## src/rtl/cc_unit.sv

```systemverilog
// rtl/cc_unit.sv - LC-3 condition-code unit: registered NZP/BEN with NZP save/restore LIFO (optional CC_BYPASS_EN)
module cc_unit #(
    parameter int WIDTH       = 16,
    parameter int STACK_DEPTH = 4
) (
    input  logic                               Clk,
    input  logic                               Reset_n,
    input  logic [WIDTH-1:0]                   bus_in,
    input  logic                               ld_cc,
    input  logic                               ld_ben,
    input  logic [2:0]                         ir_nzp,
    input  logic                               push,
    input  logic                               pop,
    output logic [2:0]                         nzp_out,
    output logic                               ben_out,
    output logic [$clog2(STACK_DEPTH+1)-1:0]   depth_out,
    output logic                               stack_full,
    output logic                               stack_empty,
    output logic                               ovf_err,
    output logic                               unf_err
);
    localparam int DW    = $clog2(STACK_DEPTH + 1);
    // Array is sized to the full index range so depth-1 at depth 0 stays in bounds.
    localparam int SLOTS = 1 << DW;

    logic [2:0]    stack [SLOTS];
    logic [2:0]    nzp;
    logic          ben;
    logic [DW-1:0] depth;
    logic          ovf;
    logic          unf;

    logic [2:0]    cls;
    logic [2:0]    top;
    logic [DW-1:0] top_idx;
    logic          full;
    logic          empty;
    logic          swap;
    logic          push_ok;
    logic          pop_ok;
    logic          pop_valid;
    logic [2:0]    nzp_next;
    logic [2:0]    ben_sel;

    // Classify the bus, resolve push/pop legality and the next NZP value.
    always_comb begin
        cls       = 3'b001;
        if (bus_in == '0) begin
            cls = 3'b010;
        end else if (bus_in[WIDTH-1]) begin
            cls = 3'b100;
        end
        full      = (depth == DW'(STACK_DEPTH));
        empty     = (depth == '0);
        top_idx   = depth - DW'(1);
        top       = stack[top_idx];
        swap      = push && pop && !empty;
        push_ok   = (push && !pop && !full) || (push && pop && empty);
        pop_ok    = pop && !push && !empty;
        pop_valid = swap || pop_ok;
        nzp_next  = nzp;
        if (pop_valid) begin
            nzp_next = top;
        end else if (ld_cc) begin
            nzp_next = cls;
        end
`ifdef CC_BYPASS_EN
        ben_sel   = nzp_next;
`else
        ben_sel   = nzp;
`endif
    end

    // Flag, depth and sticky error registers.
    always_ff @(posedge Clk) begin
        if (!Reset_n) begin
            nzp   <= 3'b010;
            ben   <= 1'b0;
            depth <= '0;
            ovf   <= 1'b0;
            unf   <= 1'b0;
        end else begin
            nzp <= nzp_next;
            if (ld_ben) begin
                ben <= |(ir_nzp & ben_sel);
            end
            if (push_ok) begin
                depth <= depth + DW'(1);
            end else if (pop_ok) begin
                depth <= depth - DW'(1);
            end
            if (push && !pop && full) begin
                ovf <= 1'b1;
            end
            if (pop && !push && empty) begin
                unf <= 1'b1;
            end
        end
    end

    // Stack storage; a swap overwrites the top slot, a push fills the next slot.
    always_ff @(posedge Clk) begin
        if (Reset_n) begin
            if (swap) begin
                stack[top_idx] <= nzp;
            end else if (push_ok) begin
                stack[depth] <= nzp;
            end
        end
    end

    assign nzp_out     = nzp;
    assign ben_out     = ben;
    assign depth_out   = depth;
    assign stack_full  = full;
    assign stack_empty = empty;
    assign ovf_err     = ovf;
    assign unf_err     = unf;
endmodule

```

## config.mk

```make
export PLATFORM = asap7
export DESIGN_NAME = cc_unit
export DESIGN_NICKNAME = d
export VERILOG_FILES = /design/src/rtl/cc_unit.sv
export SDC_FILE = /design/constraint.sdc
export NUM_CORES = 1
export LEC_CHECK = 0
export ABC_AREA = 1
export BUFFER_PORTS_ARGS = -buffer_cell BUFx2_ASAP7_75t_R
export CAP_MARGIN = 20
export CORE_MARGIN = 1
export CORE_UTILIZATION = 35
export CORNER = TC
export CTS_CLUSTER_DIAMETER = 15
export CTS_CLUSTER_SIZE = 30
export DETAILED_ROUTE_END_ITERATION = 10
export HOLD_SLACK_MARGIN = 12.0
export SETUP_SLACK_MARGIN = 5.0
export SLEW_MARGIN = 20
export SYNTH_ARGS = -nofsm -noshare
export SYNTH_HDL_FRONTEND = slang
export SYNTH_SLANG_ARGS = --single-unit
```

## constraint.sdc

```tcl
# times in ps, capacitances in fF
create_clock -name Clk -period 690 [get_ports Clk]
set_input_delay 103.5 -clock Clk [delete_from_list [all_inputs] [get_ports Clk]]
set_output_delay 103.5 -clock Clk [all_outputs]
set_load 1 [all_outputs]
```

==> impl.org, run 1 <==
** Logic synthesis
- Post-Synthesis Mean Instance Area :: around 0.12 sq um
- Unique cell type count in the Yosys netlist :: 25
- Sequential cells were found to cover about 29% of the synthesized design area.
- Synthesis produced a netlist whose cell count is 245.
- Post-synth net total :: 270
- The synthesized design contains 30 register bits.
- Warning count from the yosys run :: 1
- Cell area after technology mapping :: just under 30 sq um

** Drt
- Detailed routing placed a total of between 40 and 50 um of wire on M4.
- Number of nets with antenna violations after routing :: 0
- The detailed router finished its first iteration with 40 violations.
- Routed length on M2 :: 245 um
- In this run the top signal layer used is M5.
- M3 wire length :: roughly 270 um
- The final layout contains routed wiring with a total length of ~580 um.
- Drc violations :: 0
- First drt pass iteration count :: 4
- Via density :: about 5.9
- Number of vias in the routed layout :: ~2000
- Drt wl/cell :: approximately 1.7 um

** Hold path
- The startpoint identified for the worst hold timing path is nzp_out[2]$_SDFFE_PN0P_.
- Endpoint, Worst Hold :: stack[5][2]$_DFFE_PP_
- Count of cells along the worst hold path :: 1
- The path class of the tightest hold or removal check is reg2reg.

** Final layout
- In the layout the commonest cells are BUFx2 (40), INVx1 (35), OAI21x1 (35), DFFHQNx1 (30), NAND2x1 (26).
- Leaving out fill and tap cells, the most frequent cell in the layout is BUFx2.
- The layout has roughly 430 filler cells.
- At the end of the flow the core is filled with cells to 42.5%.
- Share of final-layout standard cells stronger than drive strength 1 :: 29.4%
- Area Overhead vs Synth :: 17.0%
- Final net count :: between 300 and 400
- Antenna diode instance count :: 0

** Floorplan
- The die covers about 130 sq um.
- The floorplan has 33 rows.
- The floorplan step set the die width to between 10 and 15 um.
- 36 I/O pins were placed.
- The total area inside the core boundary comes to between 80 and 90 sq um.
- From bottom edge to top edge, the die measures approximately 11 um.
- Starting density of the core :: between 30% and 40%

** GRT
- Pin count of the biggest net entering global routing :: 14
- First-pass GRT wire length :: 937 um
- The via count of the first global-routing pass came to 1983.
- Across every metal layer, demand over resource in global routing totals 5.96%.
- Total gr overflow :: 0

** Timing
- RSZ-0062 raised after global routing :: false
- Between clock sinks in the finished design, the worst skew comes to ~4.4 ps.
- The final hold violation count was 0.
- The final critical path takes up 57.6% of the cycle.
- After routing, the total negative slack on setup checks comes to 0 ps.
- The worst path in the final design needs a cycle of a little under 400 ps, including I/O delays and setup.
- The worst pin sits at a relative slew slack of between 50% and 60%.
- The tightest hold path in the finished design has a slack of approximately 58 ps.
- FMAX :: ~2.5 GHz
- Max-slew violation total from the final report :: 0
- Worst slew pin tran :: approximately 130 ps
- Setup ws final :: about 290 ps
- Setup violations remaining at the end of the flow were counted as 0.

** Power and ir drop
- Clock network fraction of total power :: between 10% and 20%
- In this run, flip-flops and latches consume around a third of the power.
- Combinational cells account for around 48% of the total power.
- Power comes to between 0.2 and 0.3 mW.
- Net switching power :: between 0.1 and 0.15 mW
- The analysis attributes to cell leakage a power of 26.5 nW.
- Peak ir drop on the vdd network :: between 1500 and 2000 uV
- Switching portion of total power :: between 40% and 50%
- Internal Pwr Total :: approximately 0.16 mW
- In this run the power density over the cells is slightly above 8000 nW/um^2.

** Clock tree
- TritonCTS built the clock tree.
- Insertion delay of the later-clocked pin in the worst-skew pair :: 52 ps
- Number of gates resized after CTS :: 0
- Number of clock sinks :: 30
- Counting along the longest clock path gives a buffer depth of 2.
- Clock tree root buffer cell :: BUFx2
- Number of clock buffers inserted by TritonCTS :: 5
- After clock tree synthesis, the flow added hold-fix buffers numbering 0.
- Number of H-tree levels :: 2
- After clock tree synthesis, the clock-pin slew on the worst setup and hold paths is roughly 33 ps.
- The number of setup buffers added after CTS is 0.

** Critical path
- The worst setup path is captured at a flip-flop.
- In this run the worst path has a maximum fanout of 13.
- Endpoint of the worst-slack reg-to-reg timing path :: stack[4][0]$_DFFE_PP_
- In this run the critical register-to-register path is launched from depth_out[0]$_SDFFE_PN0P_.
- For the worst setup path, the data arrival time is ~440 ps.
- Logic depth of the worst register-to-register path :: 7
- Type of the setup path with the least slack :: reg2reg
- STA classifies the critical path startpoint as a flip-flop.
- Worst setup slack for register-to-register paths :: 293 ps
- CP Data Required Time :: approximately 730 ps

** Placement
- Post-DP HPWL :: between 400 and 500 um
- GP Congestion :: roughly 0.55
- At the placement stage, the worst setup path has a slack of 293 ps.
- Number of port buffers :: 35

** Job
- Across the run, the number of max-cap violations was 0.

** Run status
- Outcome :: complete, no violations
## per-stage QoR
stage          cell area (sq um)  instances
4_1_cts                     34.8        348
2_1_floorplan               29.7        245
6_report                    34.8        348
3_5_place_dp                33.6        340
3_3_place_gp                33.6        340
5_1_grt                     34.8        348
## cells by family (layout without fill, tap and decap cells)
| kind of cell | count (synthesis) | in the layout | synth area share, % |
|---|---|---|---|
| AO/OA/AOI/OAI | 78 | 78 | 28.7 |
| XOR/XNOR | 3 | 3 | 1.62 |
| buffers and inverters | 49 | 86 | 8.68 |
| flip-flops | 30 | 30 | 29.4 |
| AND/OR/NAND/NOR | 85 | 85 | 31.6 |
## registers in the layout, indices dropped and copies added, names as in the netlist
name       cells
ben_out        1
depth_out      3
nzp_out        3
ovf_err        1
stack         21
unf_err        1
## synthesized netlist by cell type, drive strengths merged
library cell / instances / area [sq um]
AO21: 16 / 1.40
INV: 43 / 2.03
NOR2: 19 / 1.95
AOI22: 1 / 0.146
OR4: 4 / 0.408
NAND3: 17 / 2.73
AOI21: 11 / 1.28
AND4: 1 / 0.102
BUF: 6 / 0.554
OA21: 13 / 1.33
NAND2: 32 / 3.15
AO22: 1 / 0.131
DFFHQN: 30 / 8.75
AND3: 2 / 0.175
OR3: 5 / 0.437
OAI22: 1 / 0.146
XOR2: 3 / 0.481
OAI21: 35 / 4.08
AND2: 5 / 0.437
## worst max-delay path, stage by stage, from the launching register on
cell and delay (ps):
DFFHQNx1 105, NAND2x2 58, AOI21x1 30, NAND3x1 40, XOR2x2 41, NAND2x1 64
OAI21x1 23, NAND2x1 18
## power groups by stage
stage / Sequential [mW] / Clock, mW / Combinational (mW)
2_1_floorplan: 0.0957 / 0 / 0.121
3_3_place_gp: 0.0997 / 0 / 0.136
3_5_place_dp: 0.0995 / 0 / 0.136
4_1_cts: 0.0970 / 0.0502 / 0.137
5_1_grt: 0.0980 / 0.0519 / 0.143
6_report: 0.0968 / 0.0497 / 0.135
## per-layer routing
layer	track usage, %	up-vias
M4	1.84	29
M3	11.1	89
M5	1.91	0
M7	0	-
M6	0	0
M2	14.3	1062
M1	-	872
## final cells by class
cell class                 instances  area, sq um  share of cell area (%)
multi-input combinational        166         18.4                    52.9
sequential                        30         8.75                    25.2
timing repair buffer              35         2.55                    7.34
inverter                          43         2.03                    5.83
tap                               66         1.92                    5.54
clock buffer                       8         1.12                    3.23
## how the worst max path moves through the flow
stage                            end  slack, ps                       from
2_1_floorplan  stack[1][1]$_DFFE_PP_        368                       push
3_3_place_gp   stack[4][2]$_DFFE_PP_        300  depth_out[0]$_SDFFE_PN0P_
3_5_place_dp   stack[4][2]$_DFFE_PP_        293  depth_out[0]$_SDFFE_PN0P_
4_1_cts        stack[2][1]$_DFFE_PP_        294  depth_out[0]$_SDFFE_PN0P_
5_1_grt        stack[4][0]$_DFFE_PP_        277  depth_out[0]$_SDFFE_PN0P_
6_report       stack[4][0]$_DFFE_PP_        293  depth_out[0]$_SDFFE_PN0P_
(Power assumes the default switching activity.)
==> run 2, diff against run 1 <==
==> constraint.sdc (replaced) <==
# times in ps, capacitances in fF
create_clock -name Clk -period 400 [get_ports Clk]
set_input_delay 60 -clock Clk [delete_from_list [all_inputs] [get_ports Clk]]
set_output_delay 60 -clock Clk [all_outputs]
set_load 1 [all_outputs]
==> run 2 against run 1 <==
  * Combinational power grew 79%
  * Critical path depth unchanged
  * Clock-buffer cell count did not move
  * Core utilization fell by 0.23 points
  * Non-clock buffer count up 2
  * Final cell count grew 0.57%
  * Total power grew 65%
  * Fmax grew 14%
  * Worst hold slack worse by 24 ps
  * Sequential share of layout area grew 0.14 points
  * Critical path type unchanged
  * Highest routed layer unchanged
==> impl.org, run 2 (synthesis results as in run 1) <==
** Timing
- The ratio of final minimum period to clock period came to 86.8% (+29 points).
- Max-slew violation total from the final report :: 0 (unchanged)
- The relative slew slack is 59.0% (+0.31 points).
- Final hold vios :: 0 (unchanged)
- Setup repair after global routing left no endpoint under its margin.
- Minimum period implied by the final worst setup slack :: 347 ps (-50.3 ps)
- The actual slew at the worst max-slew pin is 131 ps (-1.00 ps).
- Setup ws final :: 53.0 ps (-240 ps)
- Post-route clock skew :: 4.22 ps (-0.202 ps)
- The maximum clock rate is 2.88 GHz (+14%).
- The final count of negative-setup-slack endpoints is 0 (unchanged).
- The final total negative setup slack is 0 ps (unchanged).

** Drt
- Sum of routed wire length over all layers :: 613 um (+5.3%)
- First-iteration detailed-routing DRC count :: 36 (-10%)
- The mean number of vias per cell came to 6.06 (+2.8%).
- The detailed-route DRC error count came to 0 (unchanged).
- Number of nets with antenna violations after routing :: 0 (unchanged)
- Drt wl/cell :: 1.75 um (+4.7%)
- First drt pass iteration count :: 3 (-1)
- The via count was 2121 (+3.4%).

** Placement
- Worst slack, placed :: 53.3 ps (-240 ps)
- The routability congestion estimate came to 0.530 (-4.0%).
- The post-detailed-placement half-perimeter wirelength is 477 um (+2.5%).
- The quantity of I/O buffers inserted on ports is 35 (unchanged).
- The number of cells after detailed placement came to 342 (+0.59%).

** Power and ir drop
- Pwr/cell area :: 13500 nW/um^2 (+66%)
- Final Total Pwr :: 0.465 mW (+65%)
- The switching share of power came to 44.1% (+1.8 points).
- Clock network fraction of total power :: 13.4% (-4.2 points)
- Reported leakage power :: 26.1 nW (-1.4%)
- Internal Pwr Total :: 0.260 mW (+60%)
- Sequential fraction of design power :: 34.8% (+0.4 points)
- Proportion of power drawn by combinational gates :: 51.8% (+3.8 points)
- The reported net switching power is 0.205 mW (+72%).
- Peak ir drop on the vdd network :: 2850 uV (+64%)

** Final layout
- Antenna diode instance count :: 0 (unchanged)
- FILL cells :: 436 (+2.6%)
- Leaving out fill and tap cells, the most frequent cell in the layout is BUFx2.
- The final design utilization was 42.3% (-0.23 points).
- Number of flip-flops under the largest register name :: 21 (unchanged)
- Largest reg by FF count :: stack
- The library cells used most frequently in the layout, excluding fill and tap cells, are BUFx2 (41), INVx1 (35), OAI21x1 (35), DFFHQNx1 (30), NAND2x1 (26).
- The proportion of layout cells with a drive suffix above 1 was 29.9% (+0.50 points).
- Area Overhead vs Synth :: 16.3%
- The number of cells in the finished layout apart from fillers was 350 (+0.57%).
- The net count reported at finish came to 308 (+0.65%).

** Floorplan
- The area of the core came to 81.8 sq um (unchanged).
- The floorplan die area came to 126 sq um (unchanged).
- Starting density of the core :: 36.3% (unchanged)
- The number of ports placed on the die boundary is 36 (unchanged).
- The standard-cell row count came to 33 (unchanged).
- The die boundary width came to 11.2 um (unchanged).
- The die height came to 11.2 um (unchanged).

** Clock tree
- Number of clock buffers inserted by TritonCTS :: 5 (unchanged)
- Clock slew at the register clock pins of the worst setup and hold paths :: 29 ps (-3 ps)
- The post-CTS setup buffer count is 0 (unchanged).
- The hold buffer count at CTS is 0 (unchanged).
- Number of H-tree levels :: 2 (unchanged)
- Number of clock sinks :: 30 (unchanged)
- TritonCTS built the clock tree.
- Number of gates resized after CTS :: 0 (unchanged)
- The number of buffers between clock root and the deepest sink is 2 (unchanged).
- The clock latency at the later pin of the worst-skew pair was 51 ps (about the same).
- The root buffer cell chosen for the clock tree is BUFx2.

** Critical path
- The signal on the critical path passes through NAND2x2 > AOI21x1 > NAND3x1 > XOR2x2 > NAND2x1 > OAI21x1 > NAND2x1.
- For this design, the slowest cell found on the critical path is DFFHQNx1.
- The peak per-stage delay on the critical path was 78 ps (-28 ps).
- Kind of capture point of the worst setup path :: flip-flop
- The worst setup path is of the reg2reg kind.
- Sort of element at the start of the critical path :: flip-flop
- Most Frequent Cell on Critical Path :: NAND2x1
- The endpoint required time on the critical path is 439 ps (-290 ps).
- The critical-path maximum fanout is 12 (-1).
- The endpoint arrival time on the critical path came to 386 ps (-51 ps).

** GRT
- The via count of the first global-routing pass is 2134 (+7.6%).
- The first-pass GRT wire length was 1020 um (+8.3%).
- The total global routing overflow came to 0 (unchanged).
- The maximum number of pins on one net before global-route repair came to 13 (-1).
- Overall Global Routing Usage :: 6.47% (+0.51 points)

** Job
- The max capacitance violation total was 0 (unchanged).

** Run status
- Outcome :: complete, no violations

** Hold path
- The tightest min-delay check is of the in2reg type.
-- run 2: cell count changes in the layout (fill, tap and decap cells not counted) --
cell    previous run  this run
BUFx2             40        41
BUFx24             1         0
BUFx3              0         2
-- run 2: final cells by class --
class / count / area, sq um / area share (%)
Clock buffer: 8 / 0.758 / 2.19
Multi-Input combinational cell: 166 / 18.4 / 53.2
Sequential cell: 30 / 8.75 / 25.3
Inverter: 43 / 2.03 / 5.86
Tap cell: 66 / 1.92 / 5.57
Timing Repair Buffer: 37 / 2.73 / 7.89
-- run 2: metal layers --
| layer | vias to the layer above | wire, um | GRT usage (%) |
|---|---|---|---|
| M6 | 0 | 0 | 0 |
| M4 | 31 | 43 | 1.87 |
| M2 | 1120 | 257 | 15.5 |
| M1 | 876 | - | - |
| M5 | 0 | 25 | 2.04 |
| M3 | 94 | 287 | 12.2 |
| M7 | - | 0 | 0 |
-- run 2: critical path: cells and delay by family, from the launching register on --
family / cells / cell delay [ps]
XOR/XNOR: 1 / 41
flip-flops: 1 / 78
AND/OR/NAND/NOR: 4 / 161
AO/OA/AOI/OAI: 2 / 51
-- run 2: final timing paths --
path,startpoint,to,slack (ps),cells after the start
min,ld_cc,nzp_out[1]$_SDFFE_PN1P_,35,3
max,depth_out[1]$_SDFFE_PN0P_,stack[6][2]$_DFFE_PP_,53,7
max reg2reg,depth_out[1]$_SDFFE_PN0P_,stack[6][2]$_DFFE_PP_,53,7
min reg2reg,nzp_out[1]$_SDFFE_PN1P_,stack[5][1]$_DFFE_PP_,56,1
-- run 2: stage by stage --
| stage | cell area, sq um | hold slack [ps] |
|---|---|---|
| floorplan | 29.7 | 58.6 |
| global placement | 33.8 | 61.3 |
| detailed placement | 33.8 | 61.3 |
| CTS | 34.6 | 34.2 |
| global route | 34.6 | 31.6 |
| finish | 34.6 | 34.5 |
-- run 2: power groups by stage --
stage | clock [mW] | sequential (mW) | combinational, mW
after floorplan | 0 | 0.165 | 0.209
after global placement | 0 | 0.166 | 0.242
after detailed placement | 0 | 0.167 | 0.242
after CTS | 0.0627 | 0.162 | 0.243
after global routing | 0.0657 | 0.164 | 0.256
final | 0.0621 | 0.162 | 0.241
